## src/rtl/isa_load_ctrl.sv

```systemverilog
// rtl/isa_load_ctrl.sv - ISA instruction-memory load sequencer and A/B write arbiter
//
// Purpose: arbitrates the host bulk loader (A) and the debug patch port (B) onto
// the single imem write port, counts in-range words against the requested load
// length, flags bad addresses, and holds the CPU in reset until the load is done.
//
// Optional feature macro: ISA_CHECKSUM_EN (running XOR checksum of loaded words).
//
// Ports:
//   clk_i, rst_i                      clock, asynchronous active-high reset
//   load_start_i, load_len_i          start pulse and expected in-range word count
//   a_valid_i/a_ready_o/a_data_i/a_addr_i   requester A (host loader)
//   b_valid_i/b_ready_o/b_data_i/b_addr_i   requester B (debug patch)
//   isa_wren_o/isa_data_o/isa_addr_o  registered imem write port
//   cpu_hold_o                        1 = CPU held in reset
//   load_done_o                       1-cycle pulse, coincident with the final write
//   err_o                             sticky address error
//   checksum_o                        load checksum (0 when feature disabled)
module isa_load_ctrl #(
    parameter int                DATA_W    = 128,
    parameter int                ADDR_W    = 32,
    parameter int                DEPTH_W   = 12,
    parameter logic [ADDR_W-1:0] IMEM_BASE = '0
) (
    input  logic               clk_i,
    input  logic               rst_i,
    input  logic               load_start_i,
    input  logic [DEPTH_W-1:0] load_len_i,
    input  logic               a_valid_i,
    output logic               a_ready_o,
    input  logic [DATA_W-1:0]  a_data_i,
    input  logic [ADDR_W-1:0]  a_addr_i,
    input  logic               b_valid_i,
    output logic               b_ready_o,
    input  logic [DATA_W-1:0]  b_data_i,
    input  logic [ADDR_W-1:0]  b_addr_i,
    output logic               isa_wren_o,
    output logic [DATA_W-1:0]  isa_data_o,
    output logic [ADDR_W-1:0]  isa_addr_o,
    output logic               cpu_hold_o,
    output logic               load_done_o,
    output logic               err_o,
    output logic [31:0]        checksum_o
);

    typedef enum logic [1:0] {S_IDLE, S_LOAD, S_RUN} state_t;

    state_t              r_state;
    state_t              w_state_nxt;
    // One extra bit so a full-depth length never wraps the counter.
    logic [DEPTH_W:0]    r_count;
    logic [DEPTH_W:0]    r_len;
    logic                r_last_a;      // 1 = A was granted most recently
    logic                r_wren;
    logic [DATA_W-1:0]   r_data;
    logic [ADDR_W-1:0]   r_addr;
    logic                r_hold;
    logic                r_done;
    logic                r_err;

    logic                w_a_ready;
    logic                w_b_ready;
    logic                w_xfer;
    logic                w_xfer_a;
    logic [ADDR_W-1:0]   w_sel_addr;
    logic [DATA_W-1:0]   w_sel_data;
    logic [ADDR_W-1:0]   w_off;
    logic [ADDR_W-1:0]   w_off_hi;
    logic                w_in_range;
    logic                w_wr;
    logic                w_start;
    logic                w_len_zero;
    logic                w_load_last;
    logic                w_done;
    logic [DEPTH_W:0]    w_count_inc;

    assign w_count_inc = r_count + 1'b1;
    assign w_len_zero  = (load_len_i == '0);

    always_comb begin
        w_a_ready   = 1'b0;
        w_b_ready   = 1'b0;
        w_state_nxt = r_state;

        case (r_state)
            S_LOAD: begin
                // Round-robin: A wins unless B is also waiting and A went last.
                if (a_valid_i && (!b_valid_i || !r_last_a))
                    w_a_ready = 1'b1;
                else if (b_valid_i)
                    w_b_ready = 1'b1;
            end
            S_RUN:   w_b_ready = b_valid_i;
            default: ;
        endcase

        w_xfer_a   = a_valid_i & w_a_ready;
        w_xfer     = w_xfer_a | (b_valid_i & w_b_ready);
        w_sel_addr = w_xfer_a ? a_addr_i : b_addr_i;
        w_sel_data = w_xfer_a ? a_data_i : b_data_i;

        // Offset above base must fit in 16 * 2^DEPTH_W bytes.
        w_off      = w_sel_addr - IMEM_BASE;
        w_off_hi   = w_off >> (DEPTH_W + 4);
        w_in_range = (w_sel_addr[3:0] == 4'h0) && (w_sel_addr >= IMEM_BASE) &&
                     (w_off_hi == '0);
        w_wr       = w_xfer & w_in_range;

        w_start     = load_start_i && (r_state != S_LOAD);
        w_load_last = (r_state == S_LOAD) && w_wr && (w_count_inc == r_len);
        w_done      = (w_start && w_len_zero) || w_load_last;

        if (w_start)
            w_state_nxt = w_len_zero ? S_RUN : S_LOAD;
        else if (w_load_last)
            w_state_nxt = S_RUN;
    end

    always_ff @(posedge clk_i or posedge rst_i) begin
        if (rst_i)
            r_state <= S_IDLE;
        else
            r_state <= w_state_nxt;
    end

    always_ff @(posedge clk_i or posedge rst_i) begin
        if (rst_i) begin
            r_count  <= '0;
            r_len    <= '0;
            r_last_a <= 1'b0;
            r_wren   <= 1'b0;
            r_data   <= '0;
            r_addr   <= '0;
            r_hold   <= 1'b1;
            r_done   <= 1'b0;
            r_err    <= 1'b0;
        end else begin
            r_wren <= w_wr;
            if (w_wr) begin
                r_data <= w_sel_data;
                r_addr <= w_sel_addr;
            end
            r_done <= w_done;

            if (w_xfer)
                r_last_a <= w_xfer_a;

            if (w_start) begin
                r_count  <= '0;
                r_len    <= {1'b0, load_len_i};
                r_last_a <= 1'b0;
            end else if (r_state == S_LOAD && w_wr) begin
                r_count  <= w_count_inc;
            end

            if (w_start)
                r_hold <= !w_len_zero;
            else if (w_done)
                r_hold <= 1'b0;

            // A bad address in the same cycle as a restart still gets flagged.
            if (w_xfer && !w_in_range)
                r_err <= 1'b1;
            else if (w_start)
                r_err <= 1'b0;
        end
    end

    assign a_ready_o   = w_a_ready;
    assign b_ready_o   = w_b_ready;
    assign isa_wren_o  = r_wren;
    assign isa_data_o  = r_data;
    assign isa_addr_o  = r_addr;
    assign cpu_hold_o  = r_hold;
    assign load_done_o = r_done;
    assign err_o       = r_err;

`ifdef ISA_CHECKSUM_EN
    logic [31:0] r_checksum;
    logic [31:0] w_lane_xor;

    always_comb begin
        w_lane_xor = '0;
        for (int i = 0; i < DATA_W / 32; i++)
            w_lane_xor = w_lane_xor ^ w_sel_data[i*32 +: 32];
    end

    // Only LOAD-state writes contribute, so the value freezes once RUN is reached.
    always_ff @(posedge clk_i or posedge rst_i) begin
        if (rst_i)
            r_checksum <= '0;
        else if (w_start)
            r_checksum <= '0;
        else if (r_state == S_LOAD && w_wr)
            r_checksum <= r_checksum ^ w_lane_xor;
    end

    assign checksum_o = r_checksum;
`else
    assign checksum_o = 32'h0;
`endif

endmodule

```

## config.mk

```make
export PLATFORM = ihp-sg13g2
export DESIGN_NAME = isa_load_ctrl
export DESIGN_NICKNAME = d
export VERILOG_FILES = /design/src/rtl/isa_load_ctrl.sv
export SDC_FILE = /design/constraint.sdc
export NUM_CORES = 1
export LEC_CHECK = 0
export BUFFER_PORTS_ARGS = -buffer_cell sg13g2_buf_2
export CORE_MARGIN = 24
export CORE_UTILIZATION = 52
export CTS_CLUSTER_SIZE = 7
export DETAILED_ROUTE_END_ITERATION = 10
export PLACE_DENSITY = 0.85
export SLEW_MARGIN = 25
export SYNTH_ARGS = -nofsm -noshare
export SYNTH_HDL_FRONTEND = slang
export SYNTH_SLANG_ARGS = --single-unit
```

## constraint.sdc

```tcl
create_clock -name clk_i -period 8.4 [get_ports clk_i]
set_input_delay 0.42 -clock clk_i [delete_from_list [all_inputs] [get_ports clk_i]]
set_output_delay 0.42 -clock clk_i [all_outputs]
set_load 0.03 [all_outputs]
```

Word-level counts from Yosys, hierarchy flattened
Cells that the tools add are included.
- output and inout bits: 198
- register bits after elaboration: 192
- word-level logic and storage cells: 58
- input port bits: 337
- add/sub/neg operators: 1
- mux-type cells: 18
- eq/ne operators: 4
- bitwise gates (word level): 4
- reduce and logical (&&, ||, !) cells: 21
- operator list (cell ; number):
    128-bit 2-to-1 mux ; 1
    32-bit logical NOT ; 1
    32-bit 2-to-1 mux ; 1
    13-bit 2-to-1 mux ; 2
    13-bit by 1-bit adder with 13-bit output, second input constant ; 1
    13-bit by 12-bit == test with 1-bit output ; 1
    12-bit logical NOT ; 1
    1-bit 2-to-1 mux ; 10
    2-bit nonzero test ; 5
    1-bit logical AND ; 7
    2-bit 2-to-1 mux ; 3
    1-bit logical NOT ; 4
    4-bit logical NOT ; 1
    1-bit AND ; 3
    2-bit by 1-bit == test with 1-bit output, second input constant ; 1
    2-bit == test, second input constant ; 1
    1-bit logical OR ; 2
    2-bit by 1-bit != test with 1-bit output, second input constant ; 1
    1-bit case mux with 2 select lines ; 1
    1-bit bitwise OR ; 1

Depth between registers and ports, before layout
Gate-level depths: netlist of run 1.
- depth in word-level cells: 15
- mapped depth: 12
- depth with buffers taken out: 8

Worst setup path before layout of run 1
Ideal clock, no wire load.
- path kind: input port to flip-flop
- start point: input a_valid_i
- end point: register r_data[10] (netlist: isa_data_o[10])
- path slack: 6.737 ns
- cell stages on the path: 12
- required time: 8.278 ns
- data arrival time: 1.540 ns
- path buffers: 5
- library setup time: 0.122 ns
- cell sequence: nand3b_1 buf_4 a21o_2 inv_4 nand4_1 buf_4 a21o_1 inv_1 buf_4 buf_8 buf_8 mux2_1
- cells in the longest elaborated chain, start to end: 8
- elaborated cells between the ends (all ways): 14
- those cells by class: 6 x mux; 4 x bitwise; 4 x reduce/logical
- ends and longest elaborated chain (what ; RTL line ; RTL):
    start: declaration ; 29 ; input logic a_valid_i,
    1-bit logical AND ; 88 ; if (a_valid_i && (!b_valid_i || !r_last_a))
    1-bit 2-to-1 mux ; 88 ;
    1-bit 2-to-1 mux ; 85 ; case (r_state)
    1-bit AND ; 97 ; w_xfer_a = a_valid_i & w_a_ready;
    32-bit 2-to-1 mux ; 99 ; w_sel_addr = w_xfer_a ? a_addr_i : b_addr_i;
    32-bit logical NOT or 4-bit logical NOT (tied branches) ; 106, 105 ;
    1-bit logical AND ; 105 ; w_in_range = (w_sel_addr[3:0] == 4'h0) && (w_sel_addr >= IMEM_BASE) &&
    1-bit AND ; 107 ; w_wr = w_xfer & w_in_range;
    end signal: assignment ; 140 ; r_data <= w_sel_data;
    end: declaration ; 55 ; logic [DATA_W-1:0] r_data;
Several ways; a longest one is shown, not always the timed one.
A chain may end at the register's enable or synchronous reset.

Worst setup path in the final report of run 1
- start point: register r_state[0]
- end point: register r_data[92] (netlist: isa_data_o[92])
- cells in the longest elaborated chain, start to end: 7
- elaborated cells between the ends (all ways): 13
- those cells by class: 2 x eq/ne; 4 x mux; 4 x bitwise; 3 x reduce/logical
- ends and longest elaborated chain (what ; RTL line ; RTL):
    start: declaration ; 48 ; state_t r_state;
    start signal: assignment ; 123 ; r_state <= w_state_nxt;
    2-bit by 1-bit == test with 1-bit output ; 85 ;
    1-bit 2-to-1 mux ; 85 ;
    1-bit AND ; 97 ;
    32-bit 2-to-1 mux ; 99 ;
    32-bit logical NOT or 4-bit logical NOT (tied branches) ; 106, 105 ;
    1-bit logical AND ; 105 ;
    1-bit AND ; 107 ;
Several ways; a longest one is shown, not always the timed one.

==> results of run 1 <==
worst max-delay path, cell delays in order (launching register included):
cell      delay (ps)
dfrbpq_1         240
nand3b_1         240
a21o_2           230
inv_4             60
buf_1            180
buf_1            200
buf_1            210
buf_1            270
buf_1            260
buf_1            230
buf_1            230
buf_1            260
mux2_1           220
mux2_1           130
power breakdown:
part           internal, mW  switching (mW)
clock                 0.565           0.274
sequential             1.29          0.0273
combinational         0.138           0.110
total                  1.99           0.412
per-layer routing:
layer,vias up,global-route usage,share of wire
Metal5,-,0,0
Metal3,233,0.186,0.42
Metal4,0,0.00459,0.034
Metal2,3927,0.314,0.54
Metal1,4061,-,-
metrics by stage:
stage | power, mW | area (um2) | hold WS (ps) | util
finish | 2.40 | 23700 | 253 | 0.711
global route | 2.47 | 23700 | 225 | 0.711
detailed placement | 1.57 | 22200 | 264 | 0.666
global placement | 1.56 | 22200 | 263 | 0.666
floorplan | 1.49 | 17800 | 280 | -
CTS | 2.41 | 23700 | 234 | 0.711
sequential cells by signal (all words and copies together) (netlist names):
signal       flops
isa_wren_o       1
load_done_o      1
err_o            1
isa_addr_o      32
r_count         13
cpu_hold_o       1
isa_data_o     128
r_last_a         1
r_len           12
r_state          2
cells by family (layout without fill, tap and decap cells):
logic type / Yosys count / count (layout)
buffers and inverters: 100 / 653
other: 1 / 32
AO/OA/AOI/OAI: 55 / 55
AND/OR/NAND/NOR: 127 / 127
multiplexers: 294 / 294
flip-flops: 192 / 192
XOR/XNOR: 10 / 10
final cells by class:
cell class              count  area share
repair buffers            590       0.219
multi-input cells         486       0.308
inverters                  14     0.00344
tie cells                  32     0.00979
clock buffers              49      0.0634
flip-flops and latches    192       0.397
final timing paths:
| path | startpoint | end | slack [ps] | cells after the start |
|---|---|---|---|---|
| max | r_state[0]$_DFFE_PP0P_ | isa_data_o[92]$_DFFE_PP0P_ | 5320 | 13 |
| min | load_len_i[5] | r_len[5]$_DFFE_PP0P_ | 250 | 2 |
| max reg2reg | r_state[0]$_DFFE_PP0P_ | isa_data_o[92]$_DFFE_PP0P_ | 5320 | 13 |
| min reg2reg | isa_addr_o[1]$_DFFE_PP0P_ | isa_addr_o[1]$_DFFE_PP0P_ | 270 | 1 |
| max in group asynchronous | rst_i | isa_data_o[114]$_DFFE_PP0P_ | 7030 | 7 |
| min in group asynchronous | rst_i | isa_data_o[0]$_DFFE_PP0P_ | 350 | 2 |
cells in the final DEF (no fill, tap or decap), drive strengths merged:
| cell type | netlist | routed |
|---|---|---|
| nand3 | 10 | 10 |
| and4 | 4 | 4 |
| xor2 | 3 | 3 |
| buf | 86 | 639 |
| xnor2 | 7 | 7 |
| a21o | 10 | 10 |
| mux2 | 294 | 294 |
| nor2b | 7 | 7 |
| nand2b | 7 | 7 |
| and3 | 5 | 5 |
| a22oi | 6 | 6 |
| nor2 | 7 | 7 |
| inv | 14 | 14 |
| a221oi | 7 | 7 |
| or2 | 1 | 1 |
| nor4 | 20 | 20 |
| or4 | 3 | 3 |
| nand2 | 19 | 19 |
| o21ai | 18 | 18 |
| nand4 | 8 | 8 |
| a21oi | 14 | 14 |
| tielo | 1 | 32 |
| dfrbpq | 192 | 192 |
| nor3 | 4 | 4 |
| and2 | 28 | 28 |
| or3 | 1 | 1 |
| nand3b | 3 | 3 |
==> impl_table.tex, run 1 <==
\begin{tabular}{lr}
\hline
Metric & Value \\
\hline
\multicolumn{2}{l}{\textbf{Outcome}} \\
\quad Run status & complete, but fails checks \\
\quad Failing checks & fanout limit \\
\multicolumn{2}{l}{\textbf{Timing}} \\
\quad Slew of the pin with the lowest slew margin & roughly 480 ps \\
\quad Setup violation total in the final timing report & 0 \\
\quad Max Slew Vio Count & 0 \\
\quad Portion of the clock cycle consumed by the worst path in the final layout & 0.367 \\
\quad RSZ-0062 raised after global routing & no \\
\quad Max Clk Rate & approximately 320 MHz \\
\quad Setup ws final & 5320 ps \\
\quad Max-fanout violation count & 1 \\
\quad Post-Route Setup TNS & 0 ps \\
\quad Final critical delay including setup and external delays & 3080 ps \\
\quad Final Hold Fails & 0 \\
\quad Normalized max-slew margin & 0.807 \\
\quad Post-route clock skew & around 8.5 ps \\
\multicolumn{2}{l}{\textbf{Clocking}} \\
\quad Buffer count from post-CTS setup fixing & 0 \\
\quad Clock tree root buffer cell & buf\_8 \\
\quad Post-CTS Hold Fix Bufs & 0 \\
\quad Clock latency on the worst-skew pair & about 370 ps \\
\quad Deepest level of the CTS H-tree & 5 \\
\quad Clock tree from TritonCTS & built \\
\quad Cts repair resizes & 0 \\
\quad Clock sink total & 192 \\
\quad Clock-pin slew of the registers on the worst-case setup and hold paths & roughly 30 ps \\
\quad Buffer depth of the longest clock path & 3 \\
\quad Inserted Clock Buffers & about 50 \\
\multicolumn{2}{l}{\textbf{Global routing}} \\
\quad Largest net degree at the start of global routing & 17 \\
\quad Remaining global-route overflow & 0 \\
\quad Antenna violations before repair & 0 \\
\quad GRT Resource Usage Total & 0.123 \\
\quad Wire length of the first global-routing pass & 72700 um \\
\quad Number of global-route vias before repair & around 8600 \\
\multicolumn{2}{l}{\textbf{Pwr}} \\
\quad Worst VDD drop & about 1200 uV \\
\quad Reported leakage power & 814 nW \\
\quad Pwr per Cell Area & just over 100 mW/mm2 \\
\multicolumn{2}{l}{\textbf{Placement}} \\
\quad Post-Place Cells & between 1000 and 1500 \\
\quad Count of input and output buffers & $\sim$500 \\
\quad HPWL after detailed placement & between 40000 and 50000 um \\
\quad Placement Setup Slack & $\sim$5100 ps \\
\quad Routability Congestion & around 0.67 \\
\multicolumn{2}{l}{\textbf{Cells and area}} \\
\quad Fin nets & $\sim$1700 \\
\quad Number of inserted diodes & 0 \\
\quad Area taken by multi-input logic gates & about 0.0073 mm2 \\
\quad Seq. cell area & between 0.009 and 0.01 mm2 \\
\quad Area growth, synth to finish & 34.9\% \\
\quad Number of standard cells in the layout, taps in and fillers out & around 1400 \\
\quad Number of filler instances in the final layout & 1368 \\
\quad Share of cells above drive strength 1 & 0.409 \\
\multicolumn{2}{l}{\textbf{Synth}} \\
\quad Most used DFF post-synth & dfrbpq\_1 \\
\quad Netlist area before placement & $\sim$0.018 mm2 \\
\quad Average cell area after synthesis & 22.6 um2 \\
\quad Number of distinct library cells after synthesis & 35 \\
\quad Dominant combinational cell family by area after synthesis & multiplexers \\
\quad Number of warnings issued by yosys & 1 \\
\quad Most area-hungry cell type in the Yosys netlist & dfrbpq\_1 \\
\quad Share of the synthesized area in compound gates (AO/OA/AOI/OAI) & 0.0333 \\
\quad Share of the yosys chip area belonging to registers & 0.535 \\
\quad Synth top area cells & dfrbpq\_1 53\%, mux2\_1 30\%, buf\_1 2.5\%, and2\_1 1.4\%, nor4\_1 1.2\% \\
\quad Top cells by instance count after synthesis & 294 x mux2\_1, 192 x dfrbpq\_1, 60 x buf\_1 \\
\quad Multiplexer fraction of the synthesized cell area & 0.303 \\
\quad Xor and xnor fraction of the mapped netlist area & 0.00825 \\
\quad Post-synthesis instance total & $\sim$780 \\
\quad Simple-gate portion of the synthesized area & 0.0704 \\
\quad Most used standard cell by instance count after synthesis & mux2\_1 \\
\quad \#FFs+latches synth & 192 \\
\quad Area fraction of the dominant cell type after synthesis & 0.535 \\
\multicolumn{2}{l}{\textbf{Setup path}} \\
\quad Critical setup path kind & register to register \\
\quad Max Fanout on Critical Path & 8 \\
\quad Data required time of the critical path & approximately 8700 ps \\
\quad Worst path arrival time & roughly 3300 ps \\
\quad Endpoint kind of the worst setup timing path & register \\
\quad Sort of element at the start of the critical path & register \\
\multicolumn{2}{l}{\textbf{Die}} \\
\quad Tapcells & 0 \\
\quad Area of the core region & 0.0334 mm2 \\
\quad Ports placed on the boundary & around 540 \\
\quad Core Rows & 48 \\
\quad Starting Density & 0.527 \\
\quad Overall die area & between 0.05 and 0.06 mm2 \\
\quad Overall die height & 232 um \\
\quad Die Span X & between 200 and 250 um \\
\multicolumn{2}{l}{\textbf{Drt}} \\
\quad Residual DRC & 0 \\
\quad Wire length reported by the detailed router & between 50000 and 60000 um \\
\quad Metal4 wire length & between 1500 and 2000 um \\
\quad Routed wire per std cell & 38.0 um \\
\quad Metal2 wire length & approximately 28000 um \\
\quad Number of iterations in the first detailed-routing pass & 5 \\
\quad Post-detailed-route via-to-cell ratio & approximately 6 \\
\quad Number of design-rule violations left by the first detailed-router iteration & $\sim$650 \\
\quad Post-route antenna net violation count & 0 \\
\quad Vias after detailed routing & 8221 \\
\quad Amount of wire on Metal3 after detailed routing & around 22000 um \\
\multicolumn{2}{l}{\textbf{Min path}} \\
\quad Worst hold-check path type & input port to register \\
\multicolumn{2}{l}{\textbf{Flow run}} \\
\quad Max-cap viol count & 0 \\
\hline
\end{tabular}
Power figures use the tool's default switching activity.
==> run 2, diff against run 1 <==
- CORE_UTILIZATION: 52 -> 48
- PLACE_DENSITY: 0.85 -> 0.79
- clock period: 8.4 -> 3 ns (I/O delays scaled with it)
==> run 2 against run 1 <==
The flow still finishes with violations (fanout limit); sequential power increased to 2.8 times the previous value; register-to-register slack lost 4600 ps; flip-flop and latch count unchanged; power increased to 2.8 times the previous value; final cell count is 1.1% higher; cell area up 0.95%; critical path type unchanged; critical endpoint is now isa_data_o[27]$_DFFE_PP0P_; largest power group unchanged.
==> impl_table.tex, run 2 (same netlist as run 1, synthesis figures left out) <==
\begin{tabular}{lr}
\hline
Metric & Value \\
\hline
\multicolumn{2}{l}{\textbf{Setup path}} \\
\quad Delay of the slowest cell on the worst path & 280 ps (about the same) \\
\quad Worst path top cell family by delay & buffers and inverters \\
\quad Sort of element at the start of the critical path & register \\
\quad Ordered list of cells on the worst path & nand3b\_1 -> a21o\_2 -> inv\_4 -> buf\_1 -> buf\_1 -> buf\_1 -> buf\_1 -> buf\_1 -> mux2\_1 -> mux2\_1 \\
\quad Worst path bufs/invs & 6 (-3) \\
\quad Endpoint kind of the worst setup timing path & register \\
\quad Data required time of the critical path & 3250 ps (-5400 ps) \\
\quad Worst R2R Start & r\_state[0]\$\_DFFE\_PP0P\_ \\
\quad Cell seen most often among critical-path stages & buf\_1 \\
\quad Max Fanout on Critical Path & 8 (unchanged) \\
\quad Launching element of the worst setup path & r\_state[0]\$\_DFFE\_PP0P\_ \\
\quad Critical path's slowest cell & buf\_1 \\
\quad Critical setup path kind & register to register \\
\quad Worst path arrival time & 2580 ps (-750 ps) \\
\multicolumn{2}{l}{\textbf{Global routing}} \\
\quad Largest net degree at the start of global routing & 17 (unchanged) \\
\quad Global-route track usage on Metal2 & 0.283 (-0.0315) \\
\quad Global-route Metal4 utilization & 0.00165 (-0.00294) \\
\quad Metal3 usage in global routing & 0.188 (+0.00244) \\
\quad Wire length of the first global-routing pass & 72800 um (+0.20\%) \\
\quad GRT Resource Usage Total & 0.116 (-0.00683) \\
\quad Number of global-route vias before repair & 8637 (+0.96\%) \\
\quad Remaining global-route overflow & 0 (unchanged) \\
\quad GRT busiest layer & Metal2 \\
\quad Antenna violations before repair & 0 (unchanged) \\
\multicolumn{2}{l}{\textbf{Timing}} \\
\quad Final critical delay including setup and external delays & 2330 ps (-755 ps) \\
\quad Post-Route Setup TNS & 0 ps (unchanged) \\
\quad Final Hold Fails & 0 (unchanged) \\
\quad Post-route clock skew & 5.88 ps (-2.65 ps) \\
\quad RSZ-0062 raised after global routing & no \\
\quad Setup violation total in the final timing report & 0 (unchanged) \\
\quad Normalized max-slew margin & 0.834 (+0.0269) \\
\quad Max Slew Vio Count & 0 (unchanged) \\
\quad Max-fanout violation count & 1 (unchanged) \\
\quad Portion of the clock cycle consumed by the worst path in the final layout & 0.776 (+0.409) \\
\quad Max Clk Rate & 430 MHz (+32\%) \\
\quad Slew of the pin with the lowest slew margin & 417 ps (-67.4 ps) \\
\multicolumn{2}{l}{\textbf{Drt}} \\
\quad Vias after detailed routing & 8012 (-2.5\%) \\
\quad Wire length reported by the detailed router & 52000 um (+0.47\%) \\
\quad Number of iterations in the first detailed-routing pass & 4 (-1) \\
\quad Routed wire per std cell & 37.7 um (-0.63\%) \\
\quad Post-detailed-route via-to-cell ratio & 5.81 (-3.6\%) \\
\quad Number of design-rule violations left by the first detailed-router iteration & 404 (-37\%) \\
\quad Residual DRC & 0 (unchanged) \\
\quad Post-route antenna net violation count & 0 (unchanged) \\
\multicolumn{2}{l}{\textbf{Placement}} \\
\quad Routability Congestion & 0.650 (-3.5\%) \\
\quad Count of input and output buffers & 502 (unchanged) \\
\quad Placement-stage cell area & 0.0222 mm2 (+0.13\%) \\
\quad HPWL after detailed placement & 44100 um (+0.24\%) \\
\quad Post-Place Cells & 1317 (+0.23\%) \\
\multicolumn{2}{l}{\textbf{Cells and area}} \\
\quad Number of standard cells in the layout, taps in and fillers out & 1378 (+1.1\%) \\
\quad Share of cells above drive strength 1 & 0.408 (-0.00155) \\
\quad Area growth, synth to finish & 36.1\% \\
\quad Leading cell types in the layout, fill and taps excluded & 505 x buf\_2, 294 x mux2\_1, 192 x dfrbpq\_1 \\
\quad Fin nets & 1717 (+0.88\%) \\
\quad Most common library cell in the layout ignoring fill and taps & buf\_2 \\
\quad Post-route design area & 0.0239 mm2 (+0.95\%) \\
\quad Number of inserted diodes & 0 (unchanged) \\
\quad Flip-flop count of the largest register, all copies and words added & 128 (unchanged) \\
\multicolumn{2}{l}{\textbf{Pwr}} \\
\quad Total power after layout & 6.73 mW (+180\%) \\
\quad Worst VDD drop & 4710 uV (+290\%) \\
\quad Reported leakage power & 925 nW (+14\%) \\
\quad Pwr per Cell Area & 281 mW/mm2 (+180\%) \\
\multicolumn{2}{l}{\textbf{Min path}} \\
\quad Worst hold-check path type & input port to register \\
\quad Hold path startpoint & load\_start\_i \\
\multicolumn{2}{l}{\textbf{Clocking}} \\
\quad Inserted Clock Buffers & 49 (unchanged) \\
\quad Clock sink total & 192 (unchanged) \\
\quad Clock latency on the worst-skew pair & 370 ps (about the same) \\
\quad Deepest level of the CTS H-tree & 5 (unchanged) \\
\quad Clock-pin slew of the registers on the worst-case setup and hold paths & 30 ps (about the same) \\
\quad Clock tree from TritonCTS & built \\
\quad Clock tree root buffer cell & buf\_8 \\
\quad Buffer depth of the longest clock path & 3 (unchanged) \\
\quad Buffer count from post-CTS setup fixing & 0 (unchanged) \\
\multicolumn{2}{l}{\textbf{Die}} \\
\quad Core Rows & 49 (+2.1\%) \\
\quad Tapcells & 0 (unchanged) \\
\quad Die Span X & 239 um (+3.2\%) \\
\quad Overall die height & 239 um (+3.2\%) \\
\quad Ports placed on the boundary & 535 (unchanged) \\
\quad Starting Density & 0.497 (-0.0302) \\
\quad Area of the core region & 0.0354 mm2 (+6.1\%) \\
\quad Overall die area & 0.0573 mm2 (+6.6\%) \\
\multicolumn{2}{l}{\textbf{Outcome}} \\
\quad Failing checks & fanout limit \\
\quad Run status & complete, but fails checks \\
\multicolumn{2}{l}{\textbf{Flow run}} \\
\quad Max-cap viol count & 0 (unchanged) \\
\hline
\end{tabular}
-- run 2: path summary, 6_finish.rpt --
kind | end | slack [ps] | cells after the start
min in group asynchronous | r_len[7]$_DFFE_PP0P_ | 40 | 2
setup reg to reg | isa_data_o[27]$_DFFE_PP0P_ | 670 | 10
setup / recovery | isa_data_o[27]$_DFFE_PP0P_ | 670 | 10
max in group asynchronous | isa_data_o[68]$_DFFE_PP0P_ | 1980 | 6
hold / removal | r_count[2]$_DFFE_PP0P_ | 20 | 3
hold reg to reg | isa_addr_o[24]$_DFFE_PP0P_ | 270 | 1
-- run 2: power breakdown --
part / internal [mW] / total [mW] / switching, mW
Combinational: 0.395 / 0.700 / 0.304
Sequential: 3.60 / 3.67 / 0.0741
Clock: 1.58 / 2.36 / 0.774
Total: 5.58 / 6.73 / 1.15
-- run 2: worst reg2reg max path: cells and delay by family, from the launching register on --
| kind | cells | stage delay [ps] |
|---|---|---|
| AO/OA/AOI/OAI | 1 | 230 |
| buffers and inverters | 6 | 1210 |
| flip-flops | 1 | 210 |
| multiplexers | 2 | 350 |
| AND/OR/NAND/NOR | 1 | 220 |
-- run 2: timing repair --
item | CTS | global route
hold buffers | 12 | 0
hold endpoints to repair | 12 | 0
resized for setup | 0 | 0
-- run 2: layer usage --
metal	wire length (um)	share of wire
Metal5	0	0
Metal2	27700	0.53
Metal3	23500	0.45
Metal4	827	0.016
-- run 2: through the flow --
stage / utilization / setup WS (ps) / hold WS, ps
final: 0.677 / 672 / 21.9
after detailed placement: 0.629 / 649 / 264
after CTS: 0.677 / 657 / 8.95
after global routing: 0.677 / 448 / 7.32
after floorplan: - / 987 / 280
after global placement: 0.629 / 787 / 263
-- run 2: area by class of cell --
cell class | count | area (um2)
Tie cell | 32 | 232
Multi-Input combinational cell | 486 | 7300
Timing Repair Buffer | 605 | 5420
Inverter | 14 | 83.5
Clock buffer | 49 | 1500
Fill cell | 1547 | 11400
Sequential cell | 192 | 9410
==> run 3, diff against run 2 <==
- ABC_AREA: default -> 1
- CORE_UTILIZATION: 48 -> 44
- PLACE_DENSITY: 0.79 -> 0.75
- clock period: 3 -> 2 ns (I/O delays scaled with it)
==> run 3 against run 2 <==
The flow finishes with violations (fanout limit, setup timing); sequential share of layout area fell by 6.1 points; flip-flop and latch count unchanged; clock power up 51%; sequential power grew 49%; first-iteration DRC count increased to 2.8 times the previous value; critical path type unchanged; highest routed layer is now Metal5.
==> impl_table.tex, run 3 <==
\begin{tabular}{lr}
\hline
Metric & Value \\
\hline
\multicolumn{2}{l}{\textbf{Pwr}} \\
\quad Sequential share of power & 0.469 (-0.077) \\
\quad Internal power summed over all cells & 9.11 mW (+63\%) \\
\quad Clock network power share & 0.305 (-0.045) \\
\quad Total power after layout & 11.7 mW (+74\%) \\
\quad Reported leakage power & 999 nW (+8.0\%) \\
\quad Net switching component of the power & 2.57 mW (+120\%) \\
\quad Sw Share & 0.220 (+0.0490) \\
\quad Worst VDD drop & 8890 uV (+89\%) \\
\quad Pwr per Cell Area & 412 mW/mm2 (+47\%) \\
\quad Logic gate share of total power & 0.226 (+0.122) \\
\multicolumn{2}{l}{\textbf{Drt}} \\
\quad Routed wire per std cell & 32.6 um (-14\%) \\
\quad Number of design-rule violations left by the first detailed-router iteration & 1133 (+180\%) \\
\quad Post-route antenna net violation count & 0 (unchanged) \\
\quad Number of iterations in the first detailed-routing pass & 5 (+1) \\
\quad Residual DRC & 0 (unchanged) \\
\quad Wire length reported by the detailed router & 66200 um (+27\%) \\
\quad Vias after detailed routing & 12100 (+51\%) \\
\quad Post-detailed-route via-to-cell ratio & 5.95 (+2.3\%) \\
\multicolumn{2}{l}{\textbf{Synth}} \\
\quad Most area-hungry cell type in the Yosys netlist & dfrbpq\_1 \\
\quad Most used DFF post-synth & dfrbpq\_1 \\
\quad Number of warnings issued by yosys & 1 (unchanged) \\
\quad Area fraction of the dominant cell type after synthesis & 0.526 (-0.00832) \\
\quad Xor and xnor fraction of the mapped netlist area & 0.00731 (-0.000941) \\
\quad Share of the yosys chip area belonging to registers & 0.526 (-0.00832) \\
\quad Top cells by instance count after synthesis & 303 x o21ai\_1, 225 x nand2\_1, 192 x dfrbpq\_1 \\
\quad Dominant combinational cell family by area after synthesis & simple AND/OR/NAND/NOR gates \\
\quad Number of distinct library cells after synthesis & 30 (-14\%) \\
\quad Simple-gate portion of the synthesized area & 0.225 (+0.155) \\
\quad Most used standard cell by instance count after synthesis & o21ai\_1 \\
\quad Post-synthesis instance total & 1149 (+47\%) \\
\quad \#FFs+latches synth & 192 (unchanged) \\
\quad Average cell area after synthesis & 15.5 um2 (-31\%) \\
\quad Netlist area before placement & 0.0179 mm2 (+1.6\%) \\
\quad Multiplexer fraction of the synthesized cell area & 0.00609 (-0.297) \\
\quad Synth top area cells & dfrbpq\_1 53\%, o21ai\_1 15\%, nand2\_1 9.1\%, nand2b\_1 7.8\%, buf\_1 2.6\% \\
\quad Share of the synthesized area in compound gates (AO/OA/AOI/OAI) & 0.158 (+0.124) \\
\multicolumn{2}{l}{\textbf{Setup path}} \\
\quad Sort of element at the start of the critical path & register \\
\quad Critical setup path kind & register to register \\
\quad Data required time of the critical path & 2260 ps (-990 ps) \\
\quad Endpoint kind of the worst setup timing path & register \\
\quad Max Fanout on Critical Path & 8 (unchanged) \\
\quad Worst path arrival time & 2270 ps (-310 ps) \\
\multicolumn{2}{l}{\textbf{Clocking}} \\
\quad Clock tree from TritonCTS & built \\
\quad Clock latency on the worst-skew pair & 390 ps (+20 ps) \\
\quad Deepest level of the CTS H-tree & 5 (unchanged) \\
\quad Clock tree root buffer cell & buf\_8 \\
\quad Inserted Clock Buffers & 49 (unchanged) \\
\quad Clock sink total & 192 (unchanged) \\
\quad Buffer depth of the longest clock path & 3 (unchanged) \\
\quad Clock-pin slew of the registers on the worst-case setup and hold paths & 30 ps (about the same) \\
\multicolumn{2}{l}{\textbf{Timing}} \\
\quad Portion of the clock cycle consumed by the worst path in the final layout & 1.00 (+0.229) \\
\quad Max-fanout violation count & 1 (unchanged) \\
\quad Max Clk Rate & 498 MHz (+16\%) \\
\quad Setup ws final & -9.47 ps (-682 ps) \\
\quad Final critical delay including setup and external delays & 2010 ps (-318 ps) \\
\quad Slew of the pin with the lowest slew margin & 270 ps (-147 ps) \\
\quad Final Hold Fails & 0 (unchanged) \\
\quad Max Slew Vio Count & 0 (unchanged) \\
\quad Setup violation total in the final timing report & 2 (+2) \\
\quad Post-route clock skew & 26.1 ps (+20.3 ps) \\
\quad Normalized max-slew margin & 0.892 (+0.0585) \\
\multicolumn{2}{l}{\textbf{Placement}} \\
\quad Routability Congestion & 0.639 (-1.6\%) \\
\quad HPWL after detailed placement & 45200 um (+2.5\%) \\
\quad Post-Place Cells & 1730 (+31\%) \\
\quad Count of input and output buffers & 502 (unchanged) \\
\quad Placement Setup Slack & 33.7 ps (-616 ps) \\
\multicolumn{2}{l}{\textbf{Cells and area}} \\
\quad Post-Route Utilization & 0.717 (+0.0404) \\
\quad Flip-flop count of the largest register, all copies and words added & 128 (unchanged) \\
\quad Leading cell types in the layout, fill and taps excluded & 525 x buf\_2, 303 x o21ai\_1, 247 x dlygate4sd3\_1 \\
\quad Fin nets & 2371 (+38\%) \\
\quad Number of inserted diodes & 0 (unchanged) \\
\quad Area growth, synth to finish & 58.7\% \\
\quad Share of cells above drive strength 1 & 0.299 (-0.109) \\
\quad Most common library cell in the layout ignoring fill and taps & buf\_2 \\
\quad Number of standard cells in the layout, taps in and fillers out & 2032 (+47\%) \\
\multicolumn{2}{l}{\textbf{Outcome}} \\
\quad Run status & complete, but fails checks \\
\quad Failing checks & fanout limit, setup timing \\
\multicolumn{2}{l}{\textbf{Min path}} \\
\quad Worst hold-check path type & input port to register \\
\multicolumn{2}{l}{\textbf{Die}} \\
\quad Tapcells & 0 (unchanged) \\
\quad Core Rows & 52 (+6.1\%) \\
\quad Ports placed on the boundary & 535 (unchanged) \\
\quad Area of the core region & 0.0395 mm2 (+12\%) \\
\quad Die Span X & 250 um (+4.2\%) \\
\quad Starting Density & 0.452 (-0.0451) \\
\quad Overall die height & 250 um (+4.2\%) \\
\quad Overall die area & 0.0623 mm2 (+8.6\%) \\
\multicolumn{2}{l}{\textbf{Global routing}} \\
\quad Number of global-route vias before repair & 11400 (+32\%) \\
\quad Largest net degree at the start of global routing & 17 (unchanged) \\
\quad Antenna violations before repair & 0 (unchanged) \\
\quad GRT Resource Usage Total & 0.126 (+0.0104) \\
\quad Wire length of the first global-routing pass & 87900 um (+21\%) \\
\quad Remaining global-route overflow & 0 (unchanged) \\
\multicolumn{2}{l}{\textbf{Flow run}} \\
\quad Max-cap viol count & 0 (unchanged) \\
\hline
\end{tabular}
## run 3: path summary, 6_finish.rpt
kind	from	to	slack, ps	cells past startpoint
max in group asynchronous	rst_i	isa_data_o[56]$_DFFE_PP0P_	920	6
hold reg to reg	isa_addr_o[17]$_DFFE_PP0P_	isa_addr_o[17]$_DFFE_PP0P_	270	1
setup reg to reg	r_last_a$_DFFE_PP0P_	isa_data_o[18]$_DFFE_PP0P_	-9	11
setup / recovery	r_last_a$_DFFE_PP0P_	isa_data_o[18]$_DFFE_PP0P_	-9	11
hold / removal	a_data_i[70]	isa_data_o[70]$_DFFE_PP0P_	10	3
min in group asynchronous	rst_i	r_count[6]$_DFFE_PP0P_	390	3
## run 3: logic make-up after synthesis
logic type / count (synthesis)
AND/OR/NAND/NOR: 483
XOR/XNOR: 9
AO/OA/AOI/OAI: 310
flip-flops: 192
buffers and inverters: 148
other: 1
multiplexers: 6
## run 3: cell type report
| type | instances | area (um2) |
|---|---|---|
| sequential | 192 | 9410 |
| fill | 1622 | 11200 |
| clock buffer | 49 | 1500 |
| multi-input combinational | 808 | 7090 |
| timing repair buffer | 913 | 9900 |
| inverter | 38 | 220 |
| tie | 32 | 232 |
## run 3: power groups by stage
| stage | logic, mW | clock network [mW] | registers, mW |
|---|---|---|---|
| 2_1_floorplan | 1.16 | 0 | 5.53 |
| 3_3_place_gp | 1.73 | 0 | 5.52 |
| 3_5_place_dp | 1.77 | 0 | 5.53 |
| 4_1_cts | 2.38 | 3.59 | 5.48 |
| 5_1_grt | 2.83 | 3.79 | 5.49 |
| 6_report | 2.64 | 3.57 | 5.48 |
## run 3: per-stage QoR
step / setup TNS (ps) / hold slack [ps] / area, um2
detailed placement: 0 / 265 / 22700
global route: -278 / -3.50 / 28400
global placement: 0 / 265 / 22700
finish: -14.3 / 12.6 / 28400
CTS: 0 / 0.454 / 27900
floorplan: 0 / 214 / 18100
## run 3: worst max-delay path, cell delays in order, from the launching register on
cell and delay (ps):
dfrbpq_1 190, a21oi_2 100, nand2_2 80, buf_2 140
buf_4 140, buf_2 160, buf_1 200, buf_1 210
nand2b_1 110, o21ai_1 80, dlygate4sd3_1 430, o21ai_1 60
## run 3: timing repair
action	CTS	global route
gates resized for setup	0	13
endpoints found under the setup margin	0	130
hold buffers	222	25
endpoints found under the hold margin	128	19
setup buffers	0	6
## run 3: layer usage
layer	vias up	wire length [um]	track usage
Metal3	803	28300	0.199
Metal4	33	5270	0.00775
Metal1	5631	-	-
Metal2	5614	32500	0.310
Metal5	-	148	0
